<file path="config.mk">
export PLATFORM = asap7
export DESIGN_NAME = shift_ctrl
export DESIGN_NICKNAME = d
export VERILOG_FILES = /design/src/rtl/shift_ctrl_pkg.sv /design/src/rtl/shift_cnt.sv /design/src/rtl/shift_ctrl.sv
export SDC_FILE = /design/constraint.sdc
export NUM_CORES = 1
export LEC_CHECK = 0
export BUFFER_PORTS_ARGS = -buffer_cell BUFx2_ASAP7_75t_R
export CORE_MARGIN = 1
export CORE_UTILIZATION = 30
export CORNER = WC
export DETAILED_ROUTE_END_ITERATION = 12
export PLACE_DENSITY_LB_ADDON = 0.25
export SLEW_MARGIN = 20
export SYNTH_ARGS = -nofsm -noshare
export SYNTH_HDL_FRONTEND = slang
export SYNTH_SLANG_ARGS = --single-unit
</file>
<file path="constraint.sdc">
# times in ps, capacitances in fF
create_clock -name clk -period 390 [get_ports clk]
set_clock_uncertainty 15 [all_clocks]
set_input_delay 39 -clock clk [delete_from_list [all_inputs] [get_ports clk]]
set_output_delay 39 -clock clk [all_outputs]
set_load 1 [all_outputs]
</file>
<file path="src/rtl/shift_ctrl_pkg.sv">
// -----------------------------------------------------------------------------
// shift_ctrl_pkg
// Shared definitions for the universal shift register sequencing controller:
//   - cell select encodings driven on the shared 2-bit select bus
//   - command opcode enum
//   - controller state enum
//   - helper mapping a shift opcode onto its cell select code
// -----------------------------------------------------------------------------
package shift_ctrl_pkg;

    localparam logic [1:0] SEL_HOLD = 2'b00;
    localparam logic [1:0] SEL_LOAD = 2'b01;
    localparam logic [1:0] SEL_SHR  = 2'b10;
    localparam logic [1:0] SEL_SHL  = 2'b11;

    typedef enum logic [1:0] {
        OP_NOP  = 2'b00,
        OP_LOAD = 2'b01,
        OP_SHR  = 2'b10,
        OP_SHL  = 2'b11
    } op_e;

    typedef enum logic [1:0] {
        ST_IDLE  = 2'b00,
        ST_LOAD  = 2'b01,
        ST_SHIFT = 2'b10,
        ST_DONE  = 2'b11
    } state_e;

    // Select code the cells need while a shift of the given direction runs.
    function automatic logic [1:0] shift_sel(input op_e op);
        logic [1:0] code;
        if (op == OP_SHL) begin
            code = SEL_SHL;
        end else begin
            code = SEL_SHR;
        end
        return code;
    endfunction

endpackage

</file>
<file path="src/rtl/shift_cnt.sv">
// -----------------------------------------------------------------------------
// shift_cnt
// Loadable down-counter holding the remaining shift steps of a command.
// A load value above WIDTH is clamped to WIDTH, since shifting a WIDTH-cell
// register further than its length cannot change the result.
// Ports:
//   clk, rst_n  clock, asynchronous active-low reset (count -> 0)
//   load        capture clamped load_val
//   load_val    requested shift amount
//   dec         decrement by one (saturates at zero)
//   is_one      count equals one: the current step is the last one
// -----------------------------------------------------------------------------
module shift_cnt #(
    parameter int WIDTH = 8,
    parameter int AMT_W = $clog2(WIDTH + 1)
) (
    input  logic             clk,
    input  logic             rst_n,
    input  logic             load,
    input  logic [AMT_W-1:0] load_val,
    input  logic             dec,
    output logic             is_one
);

    localparam logic [AMT_W-1:0] MAX_CNT = AMT_W'(WIDTH);
    localparam logic [AMT_W-1:0] ONE_CNT = AMT_W'(1);

    logic [AMT_W-1:0] count_r;
    logic [AMT_W-1:0] clamp_s;

    // Clamp the requested amount to the register length.
    always_comb begin
        clamp_s = load_val;
        if (load_val > MAX_CNT) begin
            clamp_s = MAX_CNT;
        end else begin
            clamp_s = load_val;
        end
    end

    // Count register: load wins over decrement; never wraps below zero.
    always_ff @(posedge clk or negedge rst_n) begin
        if (!rst_n) begin
            count_r <= {AMT_W{1'b0}};
        end else if (load) begin
            count_r <= clamp_s;
        end else if (dec && (count_r != {AMT_W{1'b0}})) begin
            count_r <= count_r - ONE_CNT;
        end
    end

    assign is_one = (count_r == ONE_CNT);

endmodule

</file>
<file path="src/rtl/shift_ctrl.sv">
// -----------------------------------------------------------------------------
// shift_ctrl
// Sequencing controller for a WIDTH-bit universal shift register built from
// 1-bit hold/load/shift cells sharing one 2-bit select bus. One command at a
// time is accepted over cmd_valid/cmd_ready; the controller then drives the
// select bus and the end-of-chain serial inputs and pulses done once.
//
// Optional feature macro: SHIFT_CTRL_ROTATE_EN
//   defined   : cmd_rot port exists; a shift with cmd_rot=1 recirculates the
//               bit leaving one end into the other end.
//   undefined : no cmd_rot port; shifts always fill with cmd_fill and
//               msb_q/lsb_q are unused.
//
// Ports:
//   clk, rst_n         clock, asynchronous active-low reset
//   cmd_valid/ready    command handshake (ready only in IDLE)
//   cmd_op             00 NOP, 01 LOAD, 10 shift right, 11 shift left
//   cmd_amt            shift count (clamped to WIDTH)
//   cmd_fill           bit entering the vacated end
//   cmd_rot            rotate request (macro build only)
//   msb_q, lsb_q       end-cell outputs, used for rotation
//   sel                shared cell select (00 hold/01 load/10 right/11 left)
//   sr_in, sl_in       serial inputs of cell WIDTH-1 and cell 0
//   busy, done         command in progress / one-cycle completion pulse
// -----------------------------------------------------------------------------
module shift_ctrl
    import shift_ctrl_pkg::*;
#(
    parameter int WIDTH = 8,
    parameter int AMT_W = $clog2(WIDTH + 1)
) (
    input  logic             clk,
    input  logic             rst_n,
    input  logic             cmd_valid,
    output logic             cmd_ready,
    input  logic [1:0]       cmd_op,
    input  logic [AMT_W-1:0] cmd_amt,
    input  logic             cmd_fill,
`ifdef SHIFT_CTRL_ROTATE_EN
    input  logic             cmd_rot,
`endif
    input  logic             msb_q,
    input  logic             lsb_q,
    output logic [1:0]       sel,
    output logic             sr_in,
    output logic             sl_in,
    output logic             busy,
    output logic             done
);

    state_e     state_r;
    state_e     state_s;
    op_e        op_r;
    op_e        dir_s;
    logic       fill_r;
    logic       accept_s;
    logic       cnt_load_s;
    logic       cnt_dec_s;
    logic       cnt_is_one_s;

    logic [1:0] sel_r;
    logic [1:0] sel_s;
    logic       busy_r;
    logic       busy_s;
    logic       done_r;
    logic       done_s;
    logic       ready_r;
    logic       ready_s;

    assign accept_s   = cmd_valid && ready_r;
    // Only shifts need a step count; NOP/LOAD leave the counter alone.
    assign cnt_load_s = accept_s && cmd_op[1];
    assign cnt_dec_s  = (state_r == ST_SHIFT);

    shift_cnt #(
        .WIDTH (WIDTH),
        .AMT_W (AMT_W)
    ) u_cnt (
        .clk      (clk),
        .rst_n    (rst_n),
        .load     (cnt_load_s),
        .load_val (cmd_amt),
        .dec      (cnt_dec_s),
        .is_one   (cnt_is_one_s)
    );

    // State register.
    always_ff @(posedge clk or negedge rst_n) begin
        if (!rst_n) begin
            state_r <= ST_IDLE;
        end else begin
            state_r <= state_s;
        end
    end

    // Next-state decode.
    always_comb begin
        state_s = state_r;
        case (state_r)
            ST_IDLE: begin
                if (accept_s) begin
                    case (op_e'(cmd_op))
                        OP_NOP:  state_s = ST_DONE;
                        OP_LOAD: state_s = ST_LOAD;
                        default: begin
                            if (cmd_amt == {AMT_W{1'b0}}) begin
                                state_s = ST_DONE;
                            end else begin
                                state_s = ST_SHIFT;
                            end
                        end
                    endcase
                end else begin
                    state_s = ST_IDLE;
                end
            end
            ST_LOAD:  state_s = ST_DONE;
            ST_SHIFT: begin
                if (cnt_is_one_s) begin
                    state_s = ST_DONE;
                end else begin
                    state_s = ST_SHIFT;
                end
            end
            ST_DONE:  state_s = ST_IDLE;
            default:  state_s = ST_IDLE;
        endcase
    end

    // Command field capture on acceptance.
    always_ff @(posedge clk or negedge rst_n) begin
        if (!rst_n) begin
            op_r   <= OP_NOP;
            fill_r <= 1'b0;
        end else if (accept_s) begin
            op_r   <= op_e'(cmd_op);
            fill_r <= cmd_fill;
        end
    end

    // The outputs are registered from the next state, so the direction used
    // on the accepting edge must come from the opcode being captured.
    always_comb begin
        dir_s = op_r;
        if (accept_s) begin
            dir_s = op_e'(cmd_op);
        end else begin
            dir_s = op_r;
        end
    end

    // Output decode for the state about to be entered.
    always_comb begin
        sel_s   = SEL_HOLD;
        busy_s  = 1'b0;
        done_s  = 1'b0;
        ready_s = 1'b0;
        case (state_s)
            ST_IDLE: begin
                ready_s = 1'b1;
            end
            ST_LOAD: begin
                sel_s  = SEL_LOAD;
                busy_s = 1'b1;
            end
            ST_SHIFT: begin
                sel_s  = shift_sel(dir_s);
                busy_s = 1'b1;
            end
            ST_DONE: begin
                busy_s = 1'b1;
                done_s = 1'b1;
            end
            default: begin
                sel_s = SEL_HOLD;
            end
        endcase
    end

    // Output registers; reset drops the select bus to hold immediately.
    always_ff @(posedge clk or negedge rst_n) begin
        if (!rst_n) begin
            sel_r   <= SEL_HOLD;
            busy_r  <= 1'b0;
            done_r  <= 1'b0;
            ready_r <= 1'b1;
        end else begin
            sel_r   <= sel_s;
            busy_r  <= busy_s;
            done_r  <= done_s;
            ready_r <= ready_s;
        end
    end

    assign sel       = sel_r;
    assign busy      = busy_r;
    assign done      = done_r;
    assign cmd_ready = ready_r;

`ifdef SHIFT_CTRL_ROTATE_EN
    logic rot_r;
    logic sr_in_s;
    logic sl_in_s;

    // Rotate request capture on acceptance.
    always_ff @(posedge clk or negedge rst_n) begin
        if (!rst_n) begin
            rot_r <= 1'b0;
        end else if (accept_s) begin
            rot_r <= cmd_rot;
        end
    end

    // During a rotating shift each end is fed from the opposite end cell.
    always_comb begin
        sr_in_s = fill_r;
        sl_in_s = fill_r;
        if (rot_r && (state_r == ST_SHIFT)) begin
            sr_in_s = lsb_q;
            sl_in_s = msb_q;
        end else begin
            sr_in_s = fill_r;
            sl_in_s = fill_r;
        end
    end

    assign sr_in = sr_in_s;
    assign sl_in = sl_in_s;
`else
    logic unused_s;

    assign sr_in    = fill_r;
    assign sl_in    = fill_r;
    assign unused_s = ^{msb_q, lsb_q};
`endif

endmodule

</file>
==> results of run 1 <==
-- stage by stage --
stage / hold WS, ps / worst slack (ps)
5_1_grt: 6.24 / 4.71
3_3_place_gp: 41.3 / 16.9
3_5_place_dp: 41.5 / 14.6
2_1_floorplan: -18.8 / 15.4
4_1_cts: 6.53 / 10.4
6_report: 6.05 / 11.1
-- cells by family (layout without fill, tap and decap cells) --
kind of cell	after synthesis	count (layout)	synth area share (%)
AND/OR/NAND/NOR	24	24	22.6
buffers and inverters	16	43	8.05
AO/OA/AOI/OAI	15	15	16.0
flip-flops	14	14	51.4
other	1	14	0.424
XOR/XNOR	1	1	1.55
-- cell type report --
cell class,count,area [um^2],area share (%)
clock buffer,4,0.394,2.78
inverter,14,0.671,4.73
multi-input combinational,40,4.14,29.2
sequential,14,5.31,37.4
tap,42,1.22,8.64
tie,14,0.612,4.32
timing repair buffer,25,1.82,12.9
-- cells in the mapped netlist, drive strengths merged --
library cell / instances
AND2: 3
AND3: 4
AND4: 5
AO21: 6
AOI21: 1
AOI221: 1
BUF: 2
DFFASRHQN: 14
INV: 14
NAND2: 5
NAND3: 1
NOR2: 2
NOR3: 1
OA21: 2
OA211: 2
OAI21: 3
OR2: 2
OR4: 1
TIEHI: 1
XNOR2: 1
-- routing by layer --
layer	GRT usage [%]	up-vias	share of wire [%]
M7	0	-	0
M6	0	0	0
M1	-	298	-
M2	6.91	381	36
M5	2.45	0	8.9
M3	8.09	20	51
M4	1.04	15	4.2
-- sequential cells by signal (all words and copies together) (netlist names) --
register	flops
cmd_ready	1
state_r	2
sl_in	1
op_r	2
done	1
sel	2
u_cnt.count_r	4
busy	1
-- path summary, 6_finish.rpt --
check / slack (ps) / from / endpoint
setup / recovery: 11 / u_cnt.count_r[3]$_DFFE_PN0P_ / sel[0]$_DFF_PN0_
hold / removal: 6 / rst_n / busy$_DFF_PN0_
setup reg to reg: 11 / u_cnt.count_r[3]$_DFFE_PN0P_ / sel[0]$_DFF_PN0_
hold reg to reg: 74 / op_r[1]$_DFF_PN0_ / op_r[1]$_DFF_PN0_
max in group asynchronous: 294 / rst_n / cmd_ready$_DFF_PN1_
min in group clk: 7 / cmd_amt[0] / u_cnt.count_r[0]$_DFFE_PN0P_
-- power by group through the flow --
stage                     clock, mW  combinational, mW  sequential [mW]
after floorplan                   0             0.0646           0.0701
after global placement            0             0.0850           0.0689
after detailed placement          0             0.0852           0.0696
after CTS                    0.0237             0.0862           0.0686
after global routing         0.0250             0.0905           0.0695
final                        0.0235             0.0856           0.0683
-- what timing repair did --
action / 4_1_cts / 5_1_grt
endpoints found under the hold margin: 17 / 0
hold buffers: 5 / 0
gates resized for setup: 0 / 0
-- worst register-to-register path, stage delays in order, from the launching register on --
cell and delay, ps:
DFFASRHQNx1 111, AND3x1 46, AND4x1 50, AOI221x1 39
OA211x2 76, AO21x2 39
==> results.toml, run 1 <==
[status]
result_of_the_run = "finished clean"

[layout]
layout_common_cells = "28 x BUFx2, 14 x DFFASRHQNx1, 14 x TIEHIx1"
diodes = 0
finalCoreUtilization_pct = 42.9
nFillCells = 179
final_common_cell = "BUFx2"
final_net_count = 124
finish.instance_area_um2 = 14.2
final_layout_size_suffix_gt1_share_pct = 37.8
finalNonFillerCells = 153
flow.area_growth_from_synthesis_pct = 37.3

[floorplanning]
die_width_um = 7.87
ios = 19
initial_utilization_pct = 31.2
core_area_um2 = 33.1
dieHeight_um = 7.87
floorplan_row_count = 21
floorplan.die_area_um2 = 61.9

[grt]
global_route_wire_length_before_repair_um = 291
grt_use_total_pct = 3.76
grt_pass1_vias = 720
globalRoute.totalOverflow = 0
grt_max_degree = 15

[clock_network]
cts_sinks = 14
ctsRootBufferMaster = "BUFx2"
cts_buffers = 3
post_cts.repair.setup_buffers = 0
max_h_tree_level = 1
ctsLongestPathBuffers = 2
clock_latency_ps = 62
clkSlewWorstSetupHoldPaths_ps = 40
tritoncts = "done"

[run]
maxCapViolations = 0

[logic_synthesis]
synth_top_cell_area_share_pct = 51.4
synth_area_leader_cell = "DFFASRHQNx1"
number_of_distinct_standard_cells_referenced_by_the_synthesized_netlist = 24
synth_cells = 71
synth-seq-cells = 14
synth.yosys.seq_area_share_pct = 51.4
synth.top_cells.by_area = "DFFASRHQNx1 51%, INVx1 5.1%, AND4x1 4.9%"
average_instance_area_after_synthesis_um2 = 0.145
syn-cell-area_um2 = 10.3
synth.yosys.warnings = 1

[sta]
timing.final.setup_violations = 0
max-slew-margin-rel_pct = 69.8
worstMarginPinSlew_ps = 96.8
max_freq_mhz = 2640
report.final.hold_viol_count = 0
grt_setup_unrepaired = "no"
finalWorstPathRequiredPeriod_ps = 379
totalNegativeSetupSlack_ps = 0
timing.final.max_slew_violations = 0
layout_worst_path_cycle_share_pct = 97.2

[setup_path]
worst-setup-path-type = "flip-flop to flip-flop"
critPathCaptureType = "flip-flop"
cp_data_required_time_ps = 434
reg2reg_depth = 5
timing.critical_path.max_delay_family = "compound AO/OA/AOI/OAI gates"
crit_path_cell_trace = "AND3x1 > AND4x1 > AOI221x1 > OA211x2 > AO21x2"
timing.critical_path.from_type = "flip-flop"
cp_data_arrival_time_ps = 423
critical_path_depth = 5
critical_path_peak_fanout = 4
timing.critical_path.buf_inv = 0
critical-path-max-stage-delay_ps = 111
crit_path_top_delay_cell = "DFFASRHQNx1"

[route]
m3RoutedLength_um = 85
routedLengthm2_um = 60
dr_wl_m4_um = 7
drtIter0Drc = 21
wl_per_cell_um = 1.10
drt_drc_violations_left = 0
detail_route.vias_per_cell = 4.67
drt_pass1_iterations = 3
postRouteAntennaNets = 0
postRouteWirelength_um = 168
detailroute.via_count = 714

[power_and_ir_drop]
clk_pwr_share_pct = 13.2
totalPowerFinal_mw = 0.177
netSwitchingPower_mw = 0.0616
seqPwrFrac_pct = 38.5
internal_power_mw = 0.116
share_comb_of_total_power_pct = 48.3
power-per-cell-area_nw_per_um2 = 12500
ir_drop_v = 0.00529
static-leakage-power_nw = 122
p_sw_share_pct = 34.8

[placed_design]
instance_area_after_placement_um2 = 13.4
dp_hpwl_um = 138
port-buffer-count = 16
globalplace.congestion = 0.457
place_inst = 144

[hold_path]
hold_path_class = "primary input to async pin"
(Power assumes the default switching activity.)
==> run 2: changes to the inputs <==
--- a/config.mk
+++ b/config.mk
@@ -5,11 +5,12 @@
 export SDC_FILE = /design/constraint.sdc
 export NUM_CORES = 1
 export LEC_CHECK = 0
-export BUFFER_PORTS_ARGS = -buffer_cell BUFx2_ASAP7_75t_R
 export CORE_MARGIN = 1
-export CORE_UTILIZATION = 30
+export CORE_UTILIZATION = 50
 export CORNER = WC
+export CTS_CLUSTER_DIAMETER = 25
 export DETAILED_ROUTE_END_ITERATION = 12
+export DONT_BUFFER_PORTS = 1
 export PLACE_DENSITY_LB_ADDON = 0.25
 export SLEW_MARGIN = 20
 export SYNTH_ARGS = -nofsm -noshare
==> results.toml, run 2 (synthesized netlist as in run 1, its figures left out) <==
[clock_network]
cts_buffers = 3
cts_sinks = 14
ctsHoldBuffers = 18
ctsRootBufferMaster = "BUFx2"
post_cts.repair.setup_buffers = 0
ctsLongestPathBuffers = 2
clkSlewWorstSetupHoldPaths_ps = 38
clock_latency_ps = 61
tritoncts = "done"
max_h_tree_level = 1
number_of_gates_resized_after_cts = 0

[grt]
global_route_wire_length_before_repair_um = 287
grt_pass1_vias = 729
grt_use_total_pct = 5.30
grt_max_degree = 15
globalRoute.totalOverflow = 0

[setup_path]
cp_data_required_time_ps = 437
critical_path_peak_fanout = 3
critPathCaptureType = "flip-flop"
cp_data_arrival_time_ps = 420
timing.critical_path.from_type = "flip-flop"
worst-setup-path-type = "flip-flop to flip-flop"

[layout]
largest_register_ffs = 4
layout_common_cells = "26 x BUFx2, 14 x DFFASRHQNx1, 14 x TIEHIx1"
diodes = 0
final_net_count = 122
final_layout_size_suffix_gt1_share_pct = 36.7
flow.area_growth_from_synthesis_pct = 33.0
final_common_cell = "BUFx2"
registers.top_by_ff_count = "u_cnt.count_r"

[run]
maxCapViolations = 0

[power_and_ir_drop]
seqPwrFrac_pct = 37.6
p_sw_share_pct = 34.5
share_comb_of_total_power_pct = 49.6
netSwitchingPower_mw = 0.0625
internal_power_mw = 0.118
totalPowerFinal_mw = 0.181
clk_pwr_share_pct = 12.7
ir_drop_v = 0.00387
power-per-cell-area_nw_per_um2 = 13200
static-leakage-power_nw = 122

[floorplanning]
ios = 19
initial_utilization_pct = 53.3
core_area_um2 = 19.4
dieHeight_um = 6.54
floorplan_row_count = 16
floorplan.die_area_um2 = 42.8
die_width_um = 6.54

[route]
postRouteWirelength_um = 165
drtIter0Drc = 17
drt_drc_violations_left = 0
postRouteAntennaNets = 0
detail_route.vias_per_cell = 5.21
drt_pass1_iterations = 2
wl_per_cell_um = 1.17
detailroute.via_count = 735

[sta]
grt_setup_unrepaired = "no"
timing.final.max_slew_violations = 0
finalHoldWorstSlack_ps = -0.644
report.final.hold_viol_count = 1
max_freq_mhz = 2680
timing.final.setup_violations = 0
totalNegativeSetupSlack_ps = 0
timing.final.ws_setup_ps = 16.9
max-slew-margin-rel_pct = 70.6
worstMarginPinSlew_ps = 94.0
finalWorstPathRequiredPeriod_ps = 373
layout_worst_path_cycle_share_pct = 95.7

[placed_design]
globalplace.congestion = 0.489
place_worst_setup_slack_ps = 33.9
port-buffer-count = 0
dp_hpwl_um = 123

[hold_path]
hold_path_class = "primary input to flip-flop"

[status]
result_of_the_run = "complete, but fails checks"
violations = "hold timing"
-- run 2: cell types whose count changed in the layout (fill, tap and decap cells not counted), sizes merged --
cell	previous run	this run
BUF	29	27
-- run 2: path summary, 6_finish.rpt --
| kind | from | cells after the start | slack, ps | to |
|---|---|---|---|---|
| worst max-delay path | u_cnt.count_r[3]$_DFFE_PN0P_ | 6 | 17 | u_cnt.count_r[1]$_DFFE_PN0P_ |
| worst min-delay path | cmd_valid | 3 | -0.6 | state_r[0]$_DFF_PN0_ |
| worst max register to register | u_cnt.count_r[3]$_DFFE_PN0P_ | 6 | 17 | u_cnt.count_r[1]$_DFFE_PN0P_ |
| worst min register to register | op_r[1]$_DFF_PN0_ | 1 | 75 | op_r[1]$_DFF_PN0_ |
| max in group asynchronous | rst_n | 3 | 291 | cmd_ready$_DFF_PN1_ |
| min in group asynchronous | rst_n | 3 | 9 | op_r[1]$_DFF_PN0_ |
-- run 2: final cells by class --
cell class,instances,area [um^2]
Clock buffer,4,0.394
Fill cell,97,5.63
Inverter,14,0.671
Multi-Input combinational cell,40,4.14
Sequential cell,14,5.31
Tap cell,32,0.933
Tie cell,14,0.612
Timing Repair Buffer,23,1.68
-- run 2: layer usage --
metal,vias up,track usage (%),wire [um],share of wire [%]
M4,14,2.30,15,9.1
M7,-,0,0,0
M2,389,9.56,55,33
M5,0,3.28,12,7.3
M6,0,0,0,0
M3,38,10.9,81,49
M1,294,-,-,-
-- run 2: through the flow --
stage	cell area, um^2	cells	utilization (%)
2_1_floorplan	10.9	84	-
3_3_place_gp	12.0	119	62.1
3_5_place_dp	12.0	119	62.1
4_1_cts	13.7	141	70.9
5_1_grt	13.7	141	70.9
6_report	13.7	141	70.9
-- run 2: critical path, cell delays in order (launching register included) --
cell,delay [ps]
DFFASRHQNx1,117
NAND3x1,35
AND4x1,54
BUFx2,38
XNOR2x2,56
AO21x1,30
BUFx2,28
-- run 2: power groups by stage --
| stage | clock, mW | sequential [mW] | combinational (mW) |
|---|---|---|---|
| 4_1_cts | 0.0233 | 0.0682 | 0.0897 |
| 3_3_place_gp | 0 | 0.0688 | 0.0762 |
| 5_1_grt | 0.0243 | 0.0692 | 0.0944 |
| 6_report | 0.0230 | 0.0681 | 0.0898 |
| 3_5_place_dp | 0 | 0.0691 | 0.0774 |
| 2_1_floorplan | 0 | 0.0701 | 0.0646 |
==> run 3: changes to the inputs <==
==> constraint.sdc (replaced) <==
# times in ps, capacitances in fF
create_clock -name clk -period 450 [get_ports clk]
set_clock_uncertainty 15 [all_clocks]
set_input_delay 90 -clock clk [delete_from_list [all_inputs] [get_ports clk]]
set_output_delay 90 -clock clk [all_outputs]
set_load 1 [all_outputs]
==> results.toml, run 3 (synthesized netlist as in run 1, its figures left out) <==
[status]
result_of_the_run = "finished clean"

[sta]
worstMarginPinSlew_ps = 93.3
layout_worst_path_cycle_share_pct = 87.5
finalWorstPathRequiredPeriod_ps = 394
timing.final.setup_violations = 0
max-slew-margin-rel_pct = 70.8
totalNegativeSetupSlack_ps = 0
timing.final.max_slew_violations = 0
grt_setup_unrepaired = "no"
max_freq_mhz = 2540
report.final.hold_viol_count = 0
timing.final.ws_setup_ps = 56.2

[setup_path]
worst-setup-path-type = "flip-flop to flip-flop"
cp_data_required_time_ps = 490
critical_path_peak_fanout = 5
reg2reg_depth = 5
cp_data_arrival_time_ps = 434
critPathCaptureType = "flip-flop"
timing.critical_path.from_type = "flip-flop"

[floorplanning]
die_width_um = 6.54
ios = 19
initial_utilization_pct = 53.3
floorplan.die_area_um2 = 42.8
floorplan_row_count = 16
core_area_um2 = 19.4
dieHeight_um = 6.54

[hold_path]
min_path_cells = 1
hold_path_class = "primary input to flip-flop"

[power_and_ir_drop]
p_sw_share_pct = 36.6
seqPwrFrac_pct = 45.7
static-leakage-power_nw = 93.2
ir_drop_v = 0.00367
power-per-cell-area_nw_per_um2 = 11200
clk_pwr_share_pct = 10.2
share_comb_of_total_power_pct = 44.2
internal_power_mw = 0.0849
netSwitchingPower_mw = 0.0490

[clock_network]
ctsRootBufferMaster = "BUFx2"
tritoncts = "done"
cts_buffers = 3
max_h_tree_level = 1
number_of_gates_resized_after_cts = 0
clkSlewWorstSetupHoldPaths_ps = 36
clock_latency_ps = 61
cts_sinks = 14
ctsLongestPathBuffers = 2

[placed_design]
port-buffer-count = 0
place_worst_setup_slack_ps = 59.7
globalplace.congestion = 0.488
dp_hpwl_um = 121

[grt]
global_route_wire_length_before_repair_um = 256
grt_max_degree = 15
globalRoute.totalOverflow = 0
grt_pass1_vias = 674
grt_use_total_pct = 4.75

[route]
postRouteAntennaNets = 0
drt_pass1_iterations = 3
drt_drc_violations_left = 0
maxUsedRoutingLayer = "M5"
routedLengthm2_um = 47
detail_route.vias_per_cell = 5.39
detailroute.via_count = 636
wl_per_cell_um = 1.25
dr_wl_m4_um = 17
postRouteWirelength_um = 148
drtIter0Drc = 10
m3RoutedLength_um = 72

[run]
maxCapViolations = 0

[layout]
multi_input_comb_area_um2 = 4.14
diodes = 0
nFillCells = 107
flow.area_growth_from_synthesis_pct = 15.8
largest_register_ffs = 4
registers.top_by_ff_count = "u_cnt.count_r"
final_net_count = 100
final_layout_size_suffix_gt1_share_pct = 19.8
layout_common_cells = "14 x DFFASRHQNx1, 14 x TIEHIx1, 12 x INVx1"
area_occupied_by_registers_um2 = 5.31
==> run 3: cell count changes in the layout (fill, tap and decap cells not counted) <==
cell,previous run,this run
BUFx2,26,4
BUFx8,1,0
==> run 3: worst max-delay path, cell delays in order (launching register included) <==
cell         delay (ps)
DFFASRHQNx1         120
AND3x1               48
AND4x1               49
AOI221x1             38
OA211x2              79
AO21x2               39
==> run 3: path summary, 6_finish.rpt <==
check	from	end	slack [ps]
worst max register to register	u_cnt.count_r[1]$_DFFE_PN0P_	sel[0]$_DFF_PN0_	56
max in group asynchronous	rst_n	cmd_ready$_DFF_PN1_	348
min in group asynchronous	rst_n	sl_in$_DFFE_PN0P_	15
worst max-delay path	u_cnt.count_r[1]$_DFFE_PN0P_	sel[0]$_DFF_PN0_	56
worst min register to register	op_r[1]$_DFF_PN0_	op_r[1]$_DFF_PN0_	76
worst min-delay path	cmd_fill	sl_in$_DFFE_PN0P_	14
==> run 3: final cells by class <==
type                            count  share of cell area, %
Clock buffer                        3                   1.83
Multi-Input combinational cell     40                   34.6
Inverter                           14                   5.61
Timing Repair Buffer                1                  0.610
Tie cell                           14                   5.12
Sequential cell                    14                   44.4
Tap cell                           32                   7.80
==> run 3: repair_timing <==
| item | in CTS | in global routing |
|---|---|---|
| hold buffers | 1 | 0 |
| setup buffers | 0 | 0 |
| endpoints found under the hold margin | 14 | 0 |
| setup endpoints to repair | 0 | 0 |
==> run 3: power by group through the flow <==
stage,clock [mW],combinational [mW],sequential (mW)
final,0.0136,0.0592,0.0612
after global routing,0.0149,0.0630,0.0621
after CTS,0.0138,0.0599,0.0612
after detailed placement,0,0.0590,0.0621
after global placement,0,0.0581,0.0619
after floorplan,0,0.0560,0.0607
==> run 3: per-stage QoR <==
stage	std cells	cell area, um^2	power (mW)	hold slack (ps)	utilization, %
after floorplan	84	10.9	0.117	32.2	-
after global placement	114	11.7	0.120	33.1	60.2
after detailed placement	114	11.7	0.121	33.2	60.2
after CTS	118	12.0	0.135	13.2	61.7
after global routing	118	12.0	0.140	10.5	61.7
final	118	12.0	0.134	13.9	61.7
==> run 3: per-layer routing <==
metal | vias to the layer above | track usage, %
M1 | 249 | -
M2 | 334 | 8.49
M3 | 42 | 9.65
M4 | 11 | 2.30
M5 | 0 | 2.87
M6 | 0 | 0
M7 | - | 0
